--- config.mk ---
export PLATFORM = ihp-sg13g2
export DESIGN_NAME = mii_rx_framer
export DESIGN_NICKNAME = d
export VERILOG_FILES = /design/src/rtl/phy_pkg.sv /design/src/rtl/eth_crc32_d4.sv /design/src/rtl/mii_rx_framer.sv
export SDC_FILE = /design/constraint.sdc
export NUM_CORES = 1
export LEC_CHECK = 0
export ABC_AREA = 1
export BUFFER_PORTS_ARGS = -buffer_cell sg13g2_buf_2
export CAP_MARGIN = 20
export CELL_PAD_IN_SITES_DETAIL_PLACEMENT = 1
export CELL_PAD_IN_SITES_GLOBAL_PLACEMENT = 2
export CORE_MARGIN = 18
export CORE_UTILIZATION = 38
export CTS_BUF_LIST = sg13g2_buf_2
export DETAILED_ROUTE_END_ITERATION = 8
export PLACE_DENSITY_LB_ADDON = 0.1
export SETUP_SLACK_MARGIN = 0.05
export SLEW_MARGIN = 20
export SYNTH_ARGS = -nofsm -noshare
export SYNTH_HDL_FRONTEND = slang
export SYNTH_SLANG_ARGS = --single-unit
--- constraint.sdc ---
create_clock -name CLK -period 1.9 [get_ports CLK]
set_input_delay 0.38 -clock CLK [delete_from_list [all_inputs] [get_ports CLK]]
set_output_delay 0.38 -clock CLK [all_outputs]
set_load 0.05 [all_outputs]
--- src/rtl/phy_pkg.sv ---
// Shared definitions for the MII receive framer: FSM encoding, nibble codes and CRC-32 constants.
package phy_pkg;

    typedef enum logic [1:0] {
        ST_IDLE = 2'd0,
        ST_PRE  = 2'd1,
        ST_DATA = 2'd2,
        ST_DONE = 2'd3
    } rx_state_t;

    localparam logic [3:0]  PREAMBLE_NIB = 4'h5;
    localparam logic [3:0]  SFD_NIB      = 4'hD;
    localparam logic [31:0] CRC_POLY     = 32'h04C11DB7;
    localparam logic [31:0] CRC_RESIDUE  = 32'hC704DD7B;

    function automatic logic [31:0] reflect32(input logic [31:0] v);
        logic [31:0] r;
        r = '0;
        for (int i = 0; i < 32; i++) begin
            r[i] = v[31-i];
        end
        return r;
    endfunction

endpackage

--- src/rtl/eth_crc32_d4.sv ---
// Reflected CRC-32 accumulator taking one nibble per cycle, LSB first.
module eth_crc32_d4
    import phy_pkg::*;
(
    input  logic        clk,
    input  logic        rst_n,
    input  logic        clear,
    input  logic        enable,
    input  logic [3:0]  data,
    output logic [31:0] crc
);

    localparam logic [31:0] POLY_REFL = reflect32(CRC_POLY);

    logic [31:0] crc_reg;
    logic [31:0] crc_next;

    always_comb begin
        crc_next = crc_reg;
        for (int i = 0; i < 4; i++) begin
            if (crc_next[0] ^ data[i]) begin
                crc_next = {1'b0, crc_next[31:1]} ^ POLY_REFL;
            end else begin
                crc_next = {1'b0, crc_next[31:1]};
            end
        end
    end

    always_ff @(posedge clk or negedge rst_n) begin
        if (!rst_n) begin
            crc_reg <= '1;
        end else if (clear) begin
            crc_reg <= '1;
        end else if (enable) begin
            crc_reg <= crc_next;
        end
    end

    assign crc = crc_reg;

endmodule

--- src/rtl/mii_rx_framer.sv ---
// MII receive framer: preamble/SFD hunt, nibble-to-word packing into the packet buffer, frame status.
// Optional FCS checking is compiled in with RX_FCS_CHECK_EN.
module mii_rx_framer
    import phy_pkg::*;
#(
    parameter int                ADDR_W     = 15,
    parameter logic [ADDR_W-1:0] START_ADDR = ADDR_W'(58),
    parameter logic [ADDR_W-1:0] END_ADDR   = ADDR_W'(32767),
    parameter logic [3:0]        MIN_PRE    = 4'd6
) (
    input  logic              CLK,
    input  logic              reset,
    input  logic              rx_enable,
    input  logic [3:0]        recieve,
    input  logic              recieve_data_valid,
    input  logic              recieve_ERR,
    output logic [15:0]       toMemory,
    output logic [ADDR_W-1:0] writeLocation,
    output logic              write,
    output logic              frame_done,
    output logic              frame_err,
    output logic [10:0]       frame_bytes,
    output logic              busy
);

    rx_state_t         state_reg, state_next;
    logic [3:0]        pre_cnt_reg, pre_cnt_next;
    logic [1:0]        nib_idx_reg, nib_idx_next;
    logic [15:0]       word_reg, word_next;
    logic [ADDR_W-1:0] addr_reg, addr_next;
    logic              write_reg, write_next;
    logic              full_reg, full_next;
    logic              ovf_reg, ovf_next;
    logic              err_reg, err_next;
    logic [10:0]       byte_cnt_reg, byte_cnt_next;
    logic [10:0]       bytes_out_reg, bytes_out_next;
    logic              ferr_reg, ferr_next;
    logic              done_reg, done_next;
    logic              busy_reg, busy_next;
    logic              wr_req;
    logic              full_now;
    logic              fcs_bad;

    // The write at END_ADDR still lands; anything requested after it is dropped.
    assign full_now = full_reg | (write_reg && (addr_reg == END_ADDR));

`ifdef RX_FCS_CHECK_EN
    logic [31:0] crc;

    eth_crc32_d4 u_crc (
        .clk    (CLK),
        .rst_n  (reset),
        .clear  (state_reg != ST_DATA),
        .enable ((state_reg == ST_DATA) && recieve_data_valid),
        .data   (recieve),
        .crc    (crc)
    );

    assign fcs_bad = (reflect32(crc) != CRC_RESIDUE);
`else
    assign fcs_bad = 1'b0;
`endif

    always_comb begin
        state_next     = state_reg;
        pre_cnt_next   = pre_cnt_reg;
        nib_idx_next   = nib_idx_reg;
        word_next      = word_reg;
        addr_next      = addr_reg;
        full_next      = full_reg;
        ovf_next       = ovf_reg;
        err_next       = err_reg;
        byte_cnt_next  = byte_cnt_reg;
        bytes_out_next = bytes_out_reg;
        ferr_next      = ferr_reg;
        busy_next      = busy_reg;
        write_next     = 1'b0;
        done_next      = 1'b0;
        wr_req         = 1'b0;

        if (write_reg) begin
            if (addr_reg == END_ADDR) begin
                full_next = 1'b1;
            end else begin
                addr_next = addr_reg + ADDR_W'(1);
            end
        end

        if (busy_reg && recieve_ERR) begin
            err_next = 1'b1;
        end

        case (state_reg)
            ST_IDLE: begin
                if (recieve_data_valid && (recieve == PREAMBLE_NIB) && rx_enable) begin
                    state_next   = ST_PRE;
                    pre_cnt_next = 4'd1;
                end
            end
            ST_PRE: begin
                if (recieve_data_valid && (recieve == PREAMBLE_NIB)) begin
                    if (pre_cnt_reg != 4'hF) begin
                        pre_cnt_next = pre_cnt_reg + 4'd1;
                    end
                end else if (recieve_data_valid && (recieve == SFD_NIB) && (pre_cnt_reg >= MIN_PRE)) begin
                    state_next    = ST_DATA;
                    busy_next     = 1'b1;
                    nib_idx_next  = 2'd0;
                    word_next     = 16'h0000;
                    byte_cnt_next = 11'd0;
                    err_next      = 1'b0;
                    ovf_next      = 1'b0;
                    full_next     = 1'b0;
                end else begin
                    state_next = ST_IDLE;
                end
            end
            ST_DATA: begin
                if (recieve_data_valid) begin
                    // Starting a new word clears its low nibbles, so a short tail is already zero-padded.
                    case (nib_idx_reg)
                        2'd0:    word_next = {recieve, 12'h000};
                        2'd1:    word_next[11:8] = recieve;
                        2'd2:    word_next[7:4]  = recieve;
                        default: word_next[3:0]  = recieve;
                    endcase
                    nib_idx_next = nib_idx_reg + 2'd1;
                    if (nib_idx_reg == 2'd3) begin
                        wr_req = 1'b1;
                    end
                    if (nib_idx_reg[0] && (byte_cnt_reg != 11'h7FF)) begin
                        byte_cnt_next = byte_cnt_reg + 11'd1;
                    end
                end else begin
                    state_next = ST_DONE;
                    if (nib_idx_reg != 2'd0) begin
                        wr_req = 1'b1;
                    end
                end
            end
            default: begin
                state_next     = ST_IDLE;
                done_next      = 1'b1;
                busy_next      = 1'b0;
                addr_next      = START_ADDR;
                bytes_out_next = byte_cnt_reg;
                ferr_next      = err_reg | ovf_reg | fcs_bad;
            end
        endcase

        if (wr_req) begin
            if (full_now) begin
                ovf_next = 1'b1;
            end else begin
                write_next = 1'b1;
            end
        end
    end

    always_ff @(posedge CLK or negedge reset) begin
        if (!reset) begin
            state_reg <= ST_IDLE;
        end else begin
            state_reg <= state_next;
        end
    end

    always_ff @(posedge CLK or negedge reset) begin
        if (!reset) begin
            pre_cnt_reg   <= 4'd0;
            nib_idx_reg   <= 2'd0;
            word_reg      <= 16'h0000;
            addr_reg      <= START_ADDR;
            write_reg     <= 1'b0;
            full_reg      <= 1'b0;
            ovf_reg       <= 1'b0;
            err_reg       <= 1'b0;
            byte_cnt_reg  <= 11'd0;
            bytes_out_reg <= 11'd0;
            ferr_reg      <= 1'b0;
            done_reg      <= 1'b0;
            busy_reg      <= 1'b0;
        end else begin
            pre_cnt_reg   <= pre_cnt_next;
            nib_idx_reg   <= nib_idx_next;
            word_reg      <= word_next;
            addr_reg      <= addr_next;
            write_reg     <= write_next;
            full_reg      <= full_next;
            ovf_reg       <= ovf_next;
            err_reg       <= err_next;
            byte_cnt_reg  <= byte_cnt_next;
            bytes_out_reg <= bytes_out_next;
            ferr_reg      <= ferr_next;
            done_reg      <= done_next;
            busy_reg      <= busy_next;
        end
    end

    assign toMemory      = word_reg;
    assign writeLocation = addr_reg;
    assign write         = write_reg;
    assign frame_done    = done_reg;
    assign frame_err     = ferr_reg;
    assign frame_bytes   = bytes_out_reg;
    assign busy          = busy_reg;

endmodule

==> run summary <==
The flow ran to the end, but the final reports show violations. The checks that failed: max-fanout violations. Once detail routing completed, the nets flagged for antenna violations numbered 0.

The worst setup path is launched from a flop. The overflow left after global routing is 0, and the data arrival time of the critical path is 1.88 ns. The via count of the first global-routing pass was 2932; the post-layout minimum cycle time was 1.66 ns.

The class of the most critical hold timing path is in -> reg. In this run the most critical hold path is launched from recieve[2]. Ranked by total cell area, the synthesized netlist is headed by sg13g2_dfrbpq_1, sg13g2_nand2_1, sg13g2_o21ai_1, sg13g2_inv_1, sg13g2_nand3_1.

The design draws 3510 µW. The hold-fix buffer count after cts was 0. Timing would allow up to 0.604 GHz. The launch point of the worst path is writeLocation[1]. The worst hold path terminates at toMemory[2].

Routability-driven placement finished with a final weighted congestion of 0.497. The detailed-route wire length per cell was 23.5 µm; the clock edge transition at the registers on the reported setup and hold paths was 0.07 ns. For this block, the routed nets add up to 11100 µm of wire. The max-fanout violation count is 1, and the top-level I/O count is 55. The worst-margin pin slew was 0.286 ns; the clock network fraction of design power was 15.1%. Detailed placement ended at an HPWL of 8560 µm. The final layout contains 470 nets. The hold violation count in the final report is 0, and the power dissipated by switching net loads is 888 µW.

The commonest cells after synthesis are sg13g2_nand2_1, sg13g2_dfrbpq_1, sg13g2_inv_1. The depth of the most critical reg-to-reg path is 12, and the count of maximum capacitance violations is 0. From bottom edge to top edge, the die measures 159 µm. The logs give 363 for the number of instances in the synthesized netlist and 0.494 µW for the leakage power figure. The number of antenna diodes in the final layout is 0. The run gives 1 as the count of warnings emitted by yosys.

The critical path capture point type was a flop. The proportion of netlist area held by the largest area contributor came out at 57.8%. The number of flip-flops under the largest register name works out to 16. In this run the worst path has a maximum fanout of 7. Entering global routing, the biggest net connects 17 pins. When the netlist entered floorplanning its net count stood at 372.

The fraction of layout cells with a size suffix above 1 is 17.6%, and the final-report max-slew violation count is 0. Adding up every negative setup slack in the final design gives 0 ns. Summed over all instances, the cell type with the most area after synthesis is sg13g2_dfrbpq_1. After floorplanning, the core was divided into 32 placement rows. The detailed-routing iteration count for the pre-antenna-repair pass came out at 4. In this run the critical register-to-register path is launched from writeLocation[1]. In the global route stage, overall resource usage came out at 6.20%. Normalized max-slew margin: 88.6%. Combined area of all synthesized cells: 5760 µm².

The synthesized flop and latch total is 68, and the core area is 14900 µm². Once layout is complete, the utilization of the core stands at 44.9%. The tools report the maximum VDD drop as 13.6 mV. For this configuration, the core starts out at a cell density of 38.8%.

For this run, design rule violations remaining after detail routing come to 0. The classification of the worst setup path is reg -> reg. The worst hold path passes through 3 cells. Clock tree root buffer cell: sg13g2_buf_2.

Initial antenna violation count: 0. The starting DRC count in detailed routing came out at 88. Floorplan die area: 25300 µm². In this run the critical register-to-register path is captured at writeLocation[10]. The detailed router placed 2661 vias in this run.

The number of buffers on the longest clock path was 2. In this run the tool buffered the top-level ports with 54 buffer cells. The number of setup buffers added after CTS is 0.

In this run the power density over the cells is 527 nW/µm². Sequential elements use 57.8% of the synthesized area. The share of the clock period used by the worst path works out to 87.2%.

The filler cells instantiated in the layout total 1066. STA puts the critical path data required time at 2.12 ns. The most common cell in the netlist is sg13g2_nand2_1.

Measured along the x axis, the die boundary spans 159 µm. Post-CTS repair changed the size of 0 cells. The average instance area after synthesis was 15.9 µm²; the mean number of vias per cell was 5.65. The level count of the clock H-tree is 4.

The logs give 0.24 ns for the worst setup slack for register-to-register paths and 66.6% for the part of the power in registers. The predominant post-synthesis flop cell is sg13g2_dfrbpq_1. The first global-routing pass estimated 18200 µm of wire. Counting the buffers created by CTS gives 17. For the final database, setup skew stands at 0.0156 ns.

The number of sinks handled by clock tree synthesis is 68, and the area added between synthesis and finish is 15.7%. Cell internal power was estimated by the tool at 2630 µW. Setup repair after global routing left no endpoint under its margin.

The design received a total of 0 well taps at floorplan. The number of setup violations in the final report is 0, and the count of different cell masters after synthesis is 22. The share of total power dissipated in combinational logic is 18.3%.

The switching share of total power is 25.3%. Summing all placed instances gives a cell area of 6440 µm². Latest clock arrival within the worst-skew pair: 0.33 ns.

The tools report the final cell area excluding filler cells as 6670 µm². TritonCTS built the clock tree.
[layer usage]
metal   GRT usage (%)  vias to the layer above  wire (µm)
Metal1              -                     1447          -
Metal2           15.5                     1214       6180
Metal3           9.98                        0       4910
Metal4              0                        0          0
Metal5              0                        -          0
[power groups by stage]
| stage | logic, µW | registers [µW] | clock network [µW] |
|---|---|---|---|
| detailed placement | 645 | 2380 | 0 |
| finish | 642 | 2340 | 532 |
| global route | 713 | 2360 | 624 |
| CTS | 648 | 2340 | 556 |
| global placement | 637 | 2370 | 0 |
| floorplan | 269 | 2530 | 0 |
[worst max-delay path, cell delays in order (launching register included)]
cell,delay [ns]
sg13g2_dfrbpq_1,0.23
sg13g2_inv_4,0.04
sg13g2_nand3_1,0.11
sg13g2_nor3_2,0.11
sg13g2_nand3_1,0.13
sg13g2_nor3_2,0.10
sg13g2_nand3_1,0.15
sg13g2_nor3_2,0.14
sg13g2_nand3_1,0.14
sg13g2_buf_2,0.15
sg13g2_buf_1,0.15
sg13g2_nand4_1,0.07
sg13g2_nand2_1,0.06
[cell families after synthesis]
group           share of synthesized area [%]
xor+xnor                                 1.76
compound gates                           10.1
simple gates                             23.8
buf+inv                                  6.48
flops                                    57.8
[worst max path at each step]
stage / slack [ns] / endpoint / cells after the start
after floorplan: 0.06 / writeLocation[10] / 11
after global placement: 0.08 / toMemory[1] / 11
after detailed placement: 0.08 / toMemory[1] / 11
after CTS: 0.19 / byte_cnt_reg[2] / 13
after global routing: 0.08 / ovf_reg / 12
final: 0.24 / writeLocation[10] / 12
[cell usage in the layout, fill, tap and decap left out, types with 3 or more instances in the layout]
cell             instances
sg13g2_a21oi_1          24
sg13g2_dfrbpq_1         68
sg13g2_nor2b_1           3
sg13g2_nand2_1          68
sg13g2_buf_1            32
sg13g2_nor2_1           21
sg13g2_nor3_1            4
sg13g2_buf_2            73
sg13g2_inv_1            61
sg13g2_o21ai_1          38
sg13g2_xnor2_1           5
sg13g2_nand3_1          30
sg13g2_nor3_2            3
sg13g2_nand4_1          17
sg13g2_nand2b_1          9
[stage by stage]
| stage | cells | setup WS [ns] | hold WS, ns |
|---|---|---|---|
| finish | 471 | 0.243 | 0.263 |
| global route | 471 | 0.0772 | 0.211 |
| CTS | 471 | 0.191 | 0.245 |
| detailed placement | 442 | 0.0769 | 0.278 |
| global placement | 442 | 0.0813 | 0.274 |
| floorplan | 363 | 0.0648 | 0.262 |
[area by class of cell]
cell class / instances / area [µm²] / share of cell area (%)
Sequential cell: 68 / 3330 / 49.9
Multi-Input combinational cell: 234 / 2070 / 31.0
Timing Repair Buffer: 89 / 764 / 11.5
Inverter: 51 / 285 / 4.27
Clock buffer: 17 / 154 / 2.31
Clock inverter: 12 / 65.3 / 0.979
No activity file was read; power rests on OpenSTA's default activity.
